--- src/rtl/adc_spi_rx_sfr.sv ---
// SFR-mapped reader for a 12-bit serial ADC (16-clock frame, 4 leading zeros, MSB first).
// Launches frames from a control SFR, latches the result into two read-only SFRs, raises an IRQ.
module adc_spi_rx_sfr #(
    parameter logic [7:0] CTRL_ADDRS = 8'hC4,
    parameter logic [7:0] DATH_ADDRS = 8'hC5,
    parameter logic [7:0] DATL_ADDRS = 8'hC6,
    parameter int         CLK_DIV    = 4,
    parameter int         QUIET_CYC  = 8
) (
    input  logic       CPUClock,
    input  logic       RESET,
    input  logic [7:0] DIR_WR_ADDRS,
    input  logic [7:0] DIR_RD_ADDRS,
    input  logic [7:0] WR_DATA,
    input  logic       DIRECT_WR,
    input  logic       WR_EN,
    input  logic       DIRECT_RD,
    output logic [7:0] RD_DATA,
    output logic       HIT,
    output logic       ADC_CS_n,
    output logic       ADC_SCLK,
    input  logic       ADC_SDO,
    output logic       ADC_INT_REQ,
    input  logic       IACK_ADC
);

    localparam logic [2:0] S_IDLE  = 3'd0;
    localparam logic [2:0] S_SETUP = 3'd1;
    localparam logic [2:0] S_LOW   = 3'd2;
    localparam logic [2:0] S_HIGH  = 3'd3;
    localparam logic [2:0] S_QUIET = 3'd4;

    localparam logic [7:0] DIV_M1   = 8'(CLK_DIV - 1);
    localparam logic [7:0] QUIET_M1 = 8'(QUIET_CYC - 1);

    logic [2:0]  state;
    logic [7:0]  cnt;
    logic [4:0]  bitcnt;
    logic [11:0] shreg;
    logic [11:0] res;
    logic        sync1, sync2;
    logic        cs_n, sclk;
    logic        done, ovr, ie, cont;

    logic ctrl_wr, abort, start, phase_end, complete, done_clr, busy;

    assign ctrl_wr   = DIRECT_WR & WR_EN & (DIR_WR_ADDRS == CTRL_ADDRS);
    assign abort     = ctrl_wr & WR_DATA[3];
    assign start     = ctrl_wr & WR_DATA[0] & (state == S_IDLE);
    assign phase_end = (cnt == 8'd0);
    assign busy      = (state != S_IDLE);
    assign complete  = !abort && (state == S_HIGH) && phase_end && (bitcnt == 5'd16);
    assign done_clr  = IACK_ADC | (DIRECT_RD & (DIR_RD_ADDRS == DATL_ADDRS))
                     | (ctrl_wr & ~WR_DATA[7]);

    always_ff @(posedge CPUClock or posedge RESET) begin
        if (RESET) begin
            sync1 <= 1'b0;
            sync2 <= 1'b0;
        end else begin
            sync1 <= ADC_SDO;
            sync2 <= sync1;
        end
    end

    // 12-bit shifter: after 16 samples only the last 12 remain, dropping the leading zeros.
    always_ff @(posedge CPUClock or posedge RESET) begin
        if (RESET) begin
            state  <= S_IDLE;
            cnt    <= 8'd0;
            bitcnt <= 5'd0;
            shreg  <= 12'h000;
            cs_n   <= 1'b1;
            sclk   <= 1'b1;
        end else if (abort) begin
            state  <= S_IDLE;
            cnt    <= 8'd0;
            bitcnt <= 5'd0;
            shreg  <= 12'h000;
            cs_n   <= 1'b1;
            sclk   <= 1'b1;
        end else begin
            case (state)
                S_IDLE: begin
                    if (start) begin
                        state  <= S_SETUP;
                        cs_n   <= 1'b0;
                        cnt    <= DIV_M1;
                        bitcnt <= 5'd0;
                    end
                end
                S_SETUP: begin
                    if (phase_end) begin
                        shreg  <= {shreg[10:0], sync2};
                        state  <= S_LOW;
                        sclk   <= 1'b0;
                        cnt    <= DIV_M1;
                        bitcnt <= bitcnt + 5'd1;
                    end else begin
                        cnt <= cnt - 8'd1;
                    end
                end
                S_LOW: begin
                    if (phase_end) begin
                        state <= S_HIGH;
                        sclk  <= 1'b1;
                        cnt   <= DIV_M1;
                    end else begin
                        cnt <= cnt - 8'd1;
                    end
                end
                S_HIGH: begin
                    if (!phase_end) begin
                        cnt <= cnt - 8'd1;
                    end else if (bitcnt != 5'd16) begin
                        shreg  <= {shreg[10:0], sync2};
                        state  <= S_LOW;
                        sclk   <= 1'b0;
                        cnt    <= DIV_M1;
                        bitcnt <= bitcnt + 5'd1;
                    end else begin
                        state <= S_QUIET;
                        cs_n  <= 1'b1;
                        cnt   <= QUIET_M1;
                    end
                end
                S_QUIET: begin
                    if (!phase_end) begin
                        cnt <= cnt - 8'd1;
                    end else if (cont) begin
                        state  <= S_SETUP;
                        cs_n   <= 1'b0;
                        cnt    <= DIV_M1;
                        bitcnt <= 5'd0;
                    end else begin
                        state <= S_IDLE;
                    end
                end
                default: begin
                    state <= S_IDLE;
                    cs_n  <= 1'b1;
                    sclk  <= 1'b1;
                end
            endcase
        end
    end

    // A completion wins over a coincident DONE clear, and then leaves OVR alone.
    always_ff @(posedge CPUClock or posedge RESET) begin
        if (RESET) begin
            res  <= 12'h000;
            done <= 1'b0;
            ovr  <= 1'b0;
            ie   <= 1'b0;
            cont <= 1'b0;
        end else begin
            if (ctrl_wr) begin
                ie   <= WR_DATA[2];
                cont <= WR_DATA[1];
                if (!WR_DATA[6])
                    ovr <= 1'b0;
            end
            if (complete) begin
                res  <= shreg;
                done <= 1'b1;
                if (done && !done_clr)
                    ovr <= 1'b1;
            end else if (done_clr) begin
                done <= 1'b0;
            end
        end
    end

    assign ADC_CS_n    = cs_n;
    assign ADC_SCLK    = sclk;
    assign ADC_INT_REQ = done & ie;

    always_comb begin
        RD_DATA = 8'h00;
        HIT     = 1'b0;
        if (DIR_RD_ADDRS == CTRL_ADDRS) begin
            HIT     = 1'b1;
            RD_DATA = {done, ovr, 2'b00, 1'b0, ie, cont, busy};
        end else if (DIR_RD_ADDRS == DATH_ADDRS) begin
            HIT     = 1'b1;
            RD_DATA = {4'b0000, res[11:8]};
        end else if (DIR_RD_ADDRS == DATL_ADDRS) begin
            HIT     = 1'b1;
            RD_DATA = res[7:0];
        end
    end

endmodule
--- config.mk ---
export PLATFORM = asap7
export DESIGN_NAME = adc_spi_rx_sfr
export DESIGN_NICKNAME = d
export VERILOG_FILES = /design/src/rtl/adc_spi_rx_sfr.sv
export SDC_FILE = /design/constraint.sdc
export NUM_CORES = 1
export LEC_CHECK = 0
export BUFFER_PORTS_ARGS = -buffer_cell BUFx2_ASAP7_75t_R
export CAP_MARGIN = 10
export CORE_MARGIN = 3
export CORE_UTILIZATION = 45
export CORNER = BC
export DETAILED_ROUTE_END_ITERATION = 10
export GPL_TIMING_DRIVEN = 0
export HOLD_SLACK_MARGIN = 8.0
export PLACE_DENSITY = 0.67
export SLEW_MARGIN = 20
export SYNTH_ARGS = -nofsm -noshare
export SYNTH_HDL_FRONTEND = slang
export SYNTH_SLANG_ARGS = --single-unit
--- constraint.sdc ---
# times in ps, capacitances in fF
create_clock -name CPUClock -period 320 [get_ports CPUClock]
set_clock_uncertainty 10 [all_clocks]
set_input_delay 48 -clock CPUClock [delete_from_list [all_inputs] [get_ports CPUClock]]
set_output_delay 48 -clock CPUClock [all_outputs]
set_load 10 [all_outputs]
==> flow_summary.toml, run 1 <==
[setup_path]
path_max_fanout = 8
reg2reg_setup_slack_ps = 61
crit_path_cell_trace = "BUFx2 > AND2x2 > NAND2x1 > OA211x2 > OA21x2 > BUFx2"
data_required_critical_path_ps = 262
setup_crit_start_kind = "flip-flop"
worst-setup-path-type = "reg -> out"
worst_ep_arrival_time_ps = 215
cp-end-kind = "output pin"
timing.critical_path.slowest_cell_delay_ps = 43
reg2reg_depth = 7
critical_path.slowest_cell = "DFFASRHQNx1"
critical-path-top-cell-by-count = "BUFx2"
regToRegStartpoint = "bitcnt[0]"
worst_r2r_endpoint = "shreg[5]"

[cts]
max-clock-path-buffers = 2
numClockSinks = 48
cts_root_buffer = "BUFx2"
tritoncts = "done"
clkSlewWorstSetupHoldPaths_ps = 33
cts_inserted_buffers = 5
insertion_delay_ps = 43
htreeDepth = 2
cts_setup_buffers = 0

[yosys]
synthTopCellsByArea = "DFFASRHQNx1, OAI22x1, NAND2x1, AND3x1, AOI21x1"
yosysSeqAreaShare_pct = 45.1
dominant_combinational_cell_family_by_area_after_synthesis = "compound AO/OA/AOI/OAI gates"
synth.distinct_cells = 32
synth_ff_type = "DFFASRHQNx1"
synthArstFlopShare_pct = 100
netlist_instances = 270
area_fraction_in_compound_gates_after_synthesis_pct = 26.5
synth-adder-area-share_pct = 0
mappedNetlistArea_um2 = 40.4
synthesized_area_fraction_occupied_by_and_or_nand_nor_cells_pct = 22.0
yosys.area.top_type_share_pct = 45.1
postSynthRegisterBits = 48
syn-mean-instance-area_um2 = 0.149
yosysMostFrequentCell = "DFFASRHQNx1"
yosysWarnings = 1
netlist_top_cells_count = "DFFASRHQNx1, INVx1, NAND2x1, AND3x1"
synthXorXnorAreaFrac_pct = 0.397
synth_largest_area_cell = "DFFASRHQNx1"

[timing]
final_clock_period_utilization_by_the_worst_path_pct = 85.4
worst_rel_slew_slack_pct = 49.6
timing.setup.tns_ps = 0
period_needed_ps = 273
timing_hold_violations_final = 0
max_clock_freq_mhz = 3660
worst_slew_pin_slew_ps = 161
setup_viol_count_final = 0
final-max-slew-violation-count = 0
rsz0062_at_grt = "false"

[place]
place_congestion = 0.517
i_o_buffers = 39
detailed_place_hpwl_um = 632

[global_routing]
first_global_vias = 2687
gr-usage-all-layers_pct = 4.13
grt_start_max_net_pins = 49
grt-ovfl-total = 0
grt_pass1_wl_um = 1300

[floorplan]
num_rows = 34
start_util_pct = 46.8
die_height_um = 15.5
dieWidth_um = 15.5
core-area_um2 = 86.3
design.die.area_um2 = 239
io_pins = 43

[hold_path]
min-delay-start = "ADC_SDO"
worst_hold_check_path_type = "in -> reg"
whs_path_depth = 3
worstHoldEndpoint = "sync1"

[detailed_routing]
routed-via-count = 2860
routed_antenna_nets = 0
wl_per_cell_um = 1.86
drc_violations = 0
detailedRoute.firstIterationViolations = 76
totalWireLength_um = 812
detail_route.vias_per_cell = 6.56
drt_pass1_iterations = 3

[power]
seqPwrFrac_pct = 34.1
combinationalPowerShare_pct = 52.2
cell_internal_pwr_mw = 0.486
p_sw_share_pct = 43.0
power.static_leakage_nw = 23.8
clockPowerShare_pct = 13.7
total_switching_power_mw = 0.367
finalPower_mw = 0.853
irDropWorstVdd_mv = 4.68
power.density_cell_area_nw_per_um2 = 17700

[layout]
finalNetCount = 398
layout-area-overhead-vs-synth_pct = 19.6
multiInputGateArea_um2 = 19.7
filler_cell_count = 495
post_route_cells_drive_above_1_share_pct = 29.1
layout.area.seq_um2 = 18.2
diodes = 0

[outcome]
outcome = "finished clean"

[run]
drv_cap = 0
-- cells by family after synthesis --
logic type	Yosys count
other	1
buffers and inverters	38
XOR/XNOR	1
flip-flops	48
AO/OA/AOI/OAI	88
AND/OR/NAND/NOR	94
-- power by group through the flow --
stage	Sequential (mW)	Combinational, mW	Clock [mW]
detailed placement	0.297	0.443	0
global route	0.295	0.465	0.124
finish	0.291	0.445	0.117
floorplan	0.291	0.396	0
CTS	0.291	0.445	0.120
global placement	0.297	0.440	0
-- state kept, by name, indices dropped and copies added, names as in the netlist --
name,cells
sync2,1
done,1
cnt,8
state,3
ovr,1
ADC_SCLK,1
bitcnt,5
ADC_CS_n,1
ie,1
sync1,1
res,12
shreg,12
cont,1
-- worst max-delay path, delay by kind of cell (launching register included) --
kind	cells	cell delay, ps
compound gates	2	41
buf+inv	2	47
flops	1	43
simple gates	2	38
-- timing repair --
action,4_1_cts,5_1_grt
resized for setup,0,0
endpoints found under the hold margin,3,0
hold buffers,4,0
-- layout make-up --
cell class | count | share of cell area (%)
clock inverter | 2 | 0.363
timing repair buffer | 43 | 6.50
tie | 48 | 4.35
multi-input combinational | 183 | 40.9
clock buffer | 6 | 1.12
buffer | 12 | 2.51
tap | 68 | 4.11
sequential | 48 | 37.7
inverter | 26 | 2.45
-- worst max path at each step --
stage / start / cells after the start / endpoint
2_1_floorplan: DIR_WR_ADDRS[1] / 6 / shreg[11]
3_3_place_gp: DIR_WR_ADDRS[1] / 8 / shreg[3]
3_5_place_dp: DIR_WR_ADDRS[1] / 8 / shreg[3]
4_1_cts: state[0] / 6 / RD_DATA[0]
5_1_grt: state[0] / 6 / RD_DATA[0]
6_report: state[0] / 6 / RD_DATA[0]
-- metrics by stage --
| step | setup slack [ps] | instance area [µm²] | hold WS [ps] | std cells | utilization (%) |
|---|---|---|---|---|---|
| after floorplan | 90.2 | 42.4 | 20.8 | 317 | - |
| after global placement | 57.0 | 47.2 | 21.2 | 424 | 54.8 |
| after detailed placement | 55.0 | 47.3 | 21.8 | 424 | 54.8 |
| after CTS | 44.9 | 48.3 | 12.3 | 436 | 56.0 |
| after global routing | 39.5 | 48.3 | 12.4 | 436 | 56.0 |
| final | 46.6 | 48.3 | 14.1 | 436 | 56.0 |
-- layer usage --
metal / vias to the layer above / wire (µm) / track usage (%)
M1: 1114 / - / -
M2: 1581 / 332 / 9.31
M3: 127 / 370 / 7.58
M4: 34 / 54 / 1.29
M5: 2 / 54 / 2.02
M6: 2 / 0 / 0
M7: - / 0 / 0
-- cell usage in the layout (no fill, tap or decap), drive strengths merged, types with 4 or more instances in the layout --
| master | count |
|---|---|
| AND2 | 11 |
| AND3 | 21 |
| AND4 | 6 |
| AND5 | 4 |
| AO21 | 12 |
| AO22 | 4 |
| AO221 | 5 |
| AO32 | 5 |
| AOI21 | 15 |
| BUF | 61 |
| DFFASRHQN | 48 |
| INV | 28 |
| NAND2 | 24 |
| NOR2 | 14 |
| OA21 | 14 |
| OA211 | 5 |
| OAI21 | 7 |
| OAI22 | 15 |
| OR2 | 6 |
| OR4 | 4 |
| TIEHI | 48 |
No activity file was read; power rests on OpenSTA's default activity.
==> inputs of run 2 (changes only) <==
==> constraint.sdc (replaced) <==
# times in ps, capacitances in fF
create_clock -name CPUClock -period 320 [get_ports CPUClock]
set_clock_uncertainty 10 [all_clocks]
set_input_delay 80 -clock CPUClock [delete_from_list [all_inputs] [get_ports CPUClock]]
set_output_delay 80 -clock CPUClock [all_outputs]
set_load 10 [all_outputs]
==> run 2 against run 1 <==
- cell area fell by 0.60%
- first-iteration DRC count shrank 3.9%
- cell count shrank 0.92%
- combinational power about the same
- worst hold slack better by 7.8 ps
- via count grew 0.31%
- fmax is 10% lower
- global-route usage is essentially flat
- utilization decreased by 0.34 points
- sequential share of layout area is 0.23 points higher
- total power shrank 0.18%
==> flow_summary.toml, run 2 (same netlist as run 1, synthesis figures left out) <==
[outcome]
outcome = "finished clean"

[timing]
max_clock_freq_mhz = 3280
final_clock_period_utilization_by_the_worst_path_pct = 95.3
timing_hold_violations_final = 0
final-max-slew-violation-count = 0
setup_viol_count_final = 0
timing.setup.tns_ps = 0
fin_worst_hold_slack_ps = 21.9
period_needed_ps = 305
rsz0062_at_grt = "false"
worst_slew_pin_slew_ps = 168
worst_rel_slew_slack_pct = 47.5

[cts]
htreeDepth = 2
insertion_delay_ps = 43
cts_setup_buffers = 0
cts.hold.buffers_added = 0
cts_root_buffer = "BUFx2"
tritoncts = "done"
max-clock-path-buffers = 2
numClockSinks = 48
post_cts_resize_count = 0
cts_inserted_buffers = 5
clkSlewWorstSetupHoldPaths_ps = 34

[detailed_routing]
totalWireLength_um = 813
routed-via-count = 2869
detailedRoute.firstIterationViolations = 73
wl_per_cell_um = 1.88
drc_violations = 0
drt_pass1_iterations = 3
routed_antenna_nets = 0
detail_route.vias_per_cell = 6.64

[layout]
finalNetCount = 394
final_common_cell = "BUFx2"
diodes = 0
largestRegisters = "res: 12 flops, shreg: 12 flops, cnt: 8 flops"
layout-area-overhead-vs-synth_pct = 18.9
mostFrequentLayoutCells = "BUFx2, DFFASRHQNx1, TIEHIx1"
filler_cell_count = 491
post_route_cells_drive_above_1_share_pct = 28.3

[global_routing]
groute.layer.m3.usage_pct = 7.56
grt_start_max_net_pins = 49
gr-usage-all-layers_pct = 4.13
grt-ovfl-total = 0
grt_util_m4_pct = 1.49
grt_pass1_wl_um = 1300
global_route.peak_usage_layer = "M2"
grt_util_m2_pct = 9.14
first_global_vias = 2658

[run]
drv_cap = 0

[setup_path]
worst-setup-path-type = "reg -> out"
worst_ep_arrival_time_ps = 215
setup_crit_start_kind = "flip-flop"
path_max_fanout = 8
data_required_critical_path_ps = 230
cp-end-kind = "output pin"

[floorplan]
dieWidth_um = 15.5
die_height_um = 15.5
io_pins = 43
core-area_um2 = 86.3
num_rows = 34
design.die.area_um2 = 239
start_util_pct = 46.8

[power]
power.density_cell_area_nw_per_um2 = 17800
cell_internal_pwr_mw = 0.485
p_sw_share_pct = 43.0
clockPowerShare_pct = 13.7
power.static_leakage_nw = 23.7
seqPwrFrac_pct = 34.2
finalPower_mw = 0.851
irDropWorstVdd_mv = 4.68
combinationalPowerShare_pct = 52.1
total_switching_power_mw = 0.366

[place]
detailed_place_hpwl_um = 632
place_congestion = 0.517
i_o_buffers = 39

[hold_path]
worst_hold_check_path_type = "reg -> reg"
==> run 2: worst max-delay path: stages (launching register included) <==
cell         delay [ps]
DFFASRHQNx1          43
BUFx2                23
AND2x2               27
NAND2x1              11
OA211x2              24
OA21x2               17
BUFx2                24
==> run 2: power groups by stage <==
stage / clock network, mW / logic (mW) / registers, mW
final: 0.117 / 0.444 / 0.291
after global routing: 0.124 / 0.464 / 0.295
after CTS: 0.120 / 0.444 / 0.291
after detailed placement: 0 / 0.443 / 0.297
after global placement: 0 / 0.440 / 0.297
after floorplan: 0 / 0.396 / 0.291
==> run 2: per-layer routing <==
layer	wire length [µm]	up-vias
M6	0	2
M4	56	34
M3	374	126
M2	328	1599
M5	53	2
M7	0	-
M1	-	1106
==> run 2: metrics by stage <==
stage / cells / instance area, µm² / setup slack [ps] / utilization [%]
2_1_floorplan: 317 / 42.4 / 41.0 / -
4_1_cts: 432 / 48.0 / 12.9 / 55.6
3_5_place_dp: 424 / 47.3 / 17.8 / 54.8
5_1_grt: 432 / 48.0 / 7.50 / 55.6
6_report: 432 / 48.0 / 15.1 / 55.6
3_3_place_gp: 424 / 47.2 / 17.8 / 54.8
==> run 2: final timing paths <==
path | from | endpoint | slack (ps) | cells after the start
max | state[0] | RD_DATA[0] | 15 | 6
min | sync1 | sync2 | 22 | 1
max reg2reg | bitcnt[0] | shreg[5] | 61 | 7
min reg2reg | sync1 | sync2 | 22 | 1
max in group asynchronous | RESET | ADC_SCLK | 188 | 2
min in group asynchronous | RESET | sync1 | 52 | 2
==> run 2: layout make-up <==
cell class                 instances  area (µm²)  share of cell area (%)
sequential                        48        18.2                    37.9
clock inverter                     2       0.175                   0.365
tie                               48        2.10                    4.38
clock buffer                       6       0.539                    1.12
buffer                            12        1.21                    2.52
timing repair buffer              39        2.84                    5.93
inverter                          26        1.18                    2.46
tap                               68        1.98                    4.13
multi-input combinational        183        19.7                    41.2
==> inputs of run 3 (changes only) <==
--- a/config.mk
+++ b/config.mk
@@ -7,13 +7,16 @@
 export LEC_CHECK = 0
 export BUFFER_PORTS_ARGS = -buffer_cell BUFx2_ASAP7_75t_R
 export CAP_MARGIN = 10
+export CELL_PAD_IN_SITES_DETAIL_PLACEMENT = 2
+export CELL_PAD_IN_SITES_GLOBAL_PLACEMENT = 2
+export CORE_ASPECT_RATIO = 0.6
 export CORE_MARGIN = 3
-export CORE_UTILIZATION = 45
+export CORE_UTILIZATION = 39
 export CORNER = BC
 export DETAILED_ROUTE_END_ITERATION = 10
 export GPL_TIMING_DRIVEN = 0
 export HOLD_SLACK_MARGIN = 8.0
-export PLACE_DENSITY = 0.67
+export PLACE_DENSITY_LB_ADDON = 0.1
 export SLEW_MARGIN = 20
 export SYNTH_ARGS = -nofsm -noshare
 export SYNTH_HDL_FRONTEND = slang
==> run 3 against run 2 <==
- cell count decreased by 2.8%
- combinational power increased by 2%
- fmax decreased by 1.2%
- clock power increased by 9%
- count of clock-buffer cells in the layout decreased by 1
- die area increased by 11%
- non-clock buffer count unchanged
==> flow_summary.toml, run 3 (same netlist as run 1, synthesis figures left out) <==
[outcome]
outcome = "finished clean"

[layout]
finalNetCount = 394
finish.instance_area_um2 = 47.7
post_route_cells_drive_above_1_share_pct = 28.3
filler_cell_count = 668
layout-area-overhead-vs-synth_pct = 18.2
largestRegisters = "res: 12 flops, shreg: 12 flops, cnt: 8 flops"
multiInputGateArea_um2 = 19.7
diodes = 0
layout.cells.non_filler = 420
mostFrequentLayoutCells = "DFFASRHQNx1, TIEHIx1, BUFx2"
layout.area.seq_um2 = 18.2

[timing]
worst_slew_pin_slew_ps = 173
final_clock_period_utilization_by_the_worst_path_pct = 96.5
setup_viol_count_final = 0
timing.setup.tns_ps = 0
period_needed_ps = 309
worst_rel_slew_slack_pct = 45.8
final-max-slew-violation-count = 0
timing_hold_violations_final = 0
max_clock_freq_mhz = 3240
rsz0062_at_grt = "false"

[setup_path]
crit_path_cell_trace = "BUFx2 > AND2x2 > NAND2x1 > OA211x2 > OA21x2 > BUFx2"
worst_ep_arrival_time_ps = 219
cp-end-kind = "output pin"
path_depth = 6
worst_r2r_endpoint = "shreg[2]"
setup.worst_path.end = "RD_DATA[0]"
setup.worst_path.start = "state[0]"
reg2reg_depth = 7
data_required_critical_path_ps = 230
cp_num_buf_inv = 2
cpLargestDelayFamily = "buffers and inverters"
worst-setup-path-type = "reg -> out"
reg2reg_setup_slack_ps = 53
critical-path-top-cell-by-count = "BUFx2"
path_max_fanout = 8
regToRegStartpoint = "bitcnt[0]"
setup_crit_start_kind = "flip-flop"
timing.critical_path.slowest_cell_delay_ps = 43
critical_path.slowest_cell = "DFFASRHQNx1"

[place]
place_congestion = 0.551
i_o_buffers = 39
detailed_place_hpwl_um = 809
place_area_um2 = 46.9
dp.cells = 412

[cts]
cts_root_buffer = "BUFx4"
tritoncts = "done"
numClockSinks = 48
cts.hold.buffers_added = 0
clkSlewWorstSetupHoldPaths_ps = 23
post_cts_resize_count = 0
insertion_delay_ps = 45
max-clock-path-buffers = 2
cts_inserted_buffers = 5
htreeDepth = 2
cts_setup_buffers = 0

[power]
power.static_leakage_nw = 23.7
power.density_cell_area_nw_per_um2 = 18400
irDropWorstVdd_mv = 3.86

[floorplan]
io_pins = 43
die_height_um = 13.9
num_rows = 28
dieWidth_um = 19.1
core-area_um2 = 98.8
start_util_pct = 40.8
design.die.area_um2 = 266

[global_routing]
gr-usage-all-layers_pct = 4.66
grt-ovfl-total = 0
grt_pass1_wl_um = 1570
grt_start_max_net_pins = 49
first_global_vias = 2937

[detailed_routing]
routed-via-count = 2956
wl_per_cell_um = 2.39
drt_pass1_iterations = 2
totalWireLength_um = 1010
drc_violations = 0
detail_route.vias_per_cell = 7.04
routed_antenna_nets = 0
detailedRoute.firstIterationViolations = 66

[run]
drv_cap = 0

[hold_path]
worst_hold_check_path_type = "in -> reg"
whs_path_depth = 1
==> run 3: cell count changes in the layout (fill, tap and decap cells not counted), sizes merged <==
cell / previous run / this run
BUF: 57 / 56
INV: 28 / 29
==> run 3: worst min path at each step <==
stage,start,end,slack [ps]
6_report,ADC_SDO,sync1,21
5_1_grt,ADC_SDO,sync1,16
4_1_cts,ADC_SDO,sync1,20
3_5_place_dp,sync1,sync2,22
3_3_place_gp,sync1,sync2,22
2_1_floorplan,sync1,sync2,21
==> run 3: layer usage <==
metal  track usage (%)  vias to the layer above  wire length (µm)
M1                   -                     1106                 -
M2                10.9                     1699               445
M3                8.69                      109               455
M4                1.61                       42                65
M5                1.43                        0                38
M6                   0                        0                 0
M7                   0                        -                 0
==> run 3: metrics by stage <==
step | setup slack (ps) | hold slack (ps) | power (mW) | util (%)
floorplan | 41.0 | 20.8 | 0.688 | -
global placement | 16.9 | 21.6 | 0.743 | 47.5
detailed placement | 15.6 | 22.3 | 0.754 | 47.5
CTS | 11.3 | 19.8 | 0.879 | 48.3
global route | 2.89 | 16.4 | 0.911 | 48.3
finish | 11.3 | 20.6 | 0.876 | 48.3
==> run 3: report_power, final <==
group / internal (mW) / switching [mW] / total (mW)
Sequential: 0.246 / 0.0477 / 0.293
Clock: 0.0448 / 0.0829 / 0.128
Combinational: 0.200 / 0.256 / 0.455
==> run 3: final cells by class <==
class	instances	share of cell area (%)
Clock inverter	3	0.581
Tie cell	48	4.40
Clock buffer	5	1.07
Timing Repair Buffer	39	5.96
Inverter	26	2.48
Buffer	12	2.54
Multi-Input combinational cell	183	41.4
Tap cell	56	3.42
Sequential cell	48	38.2
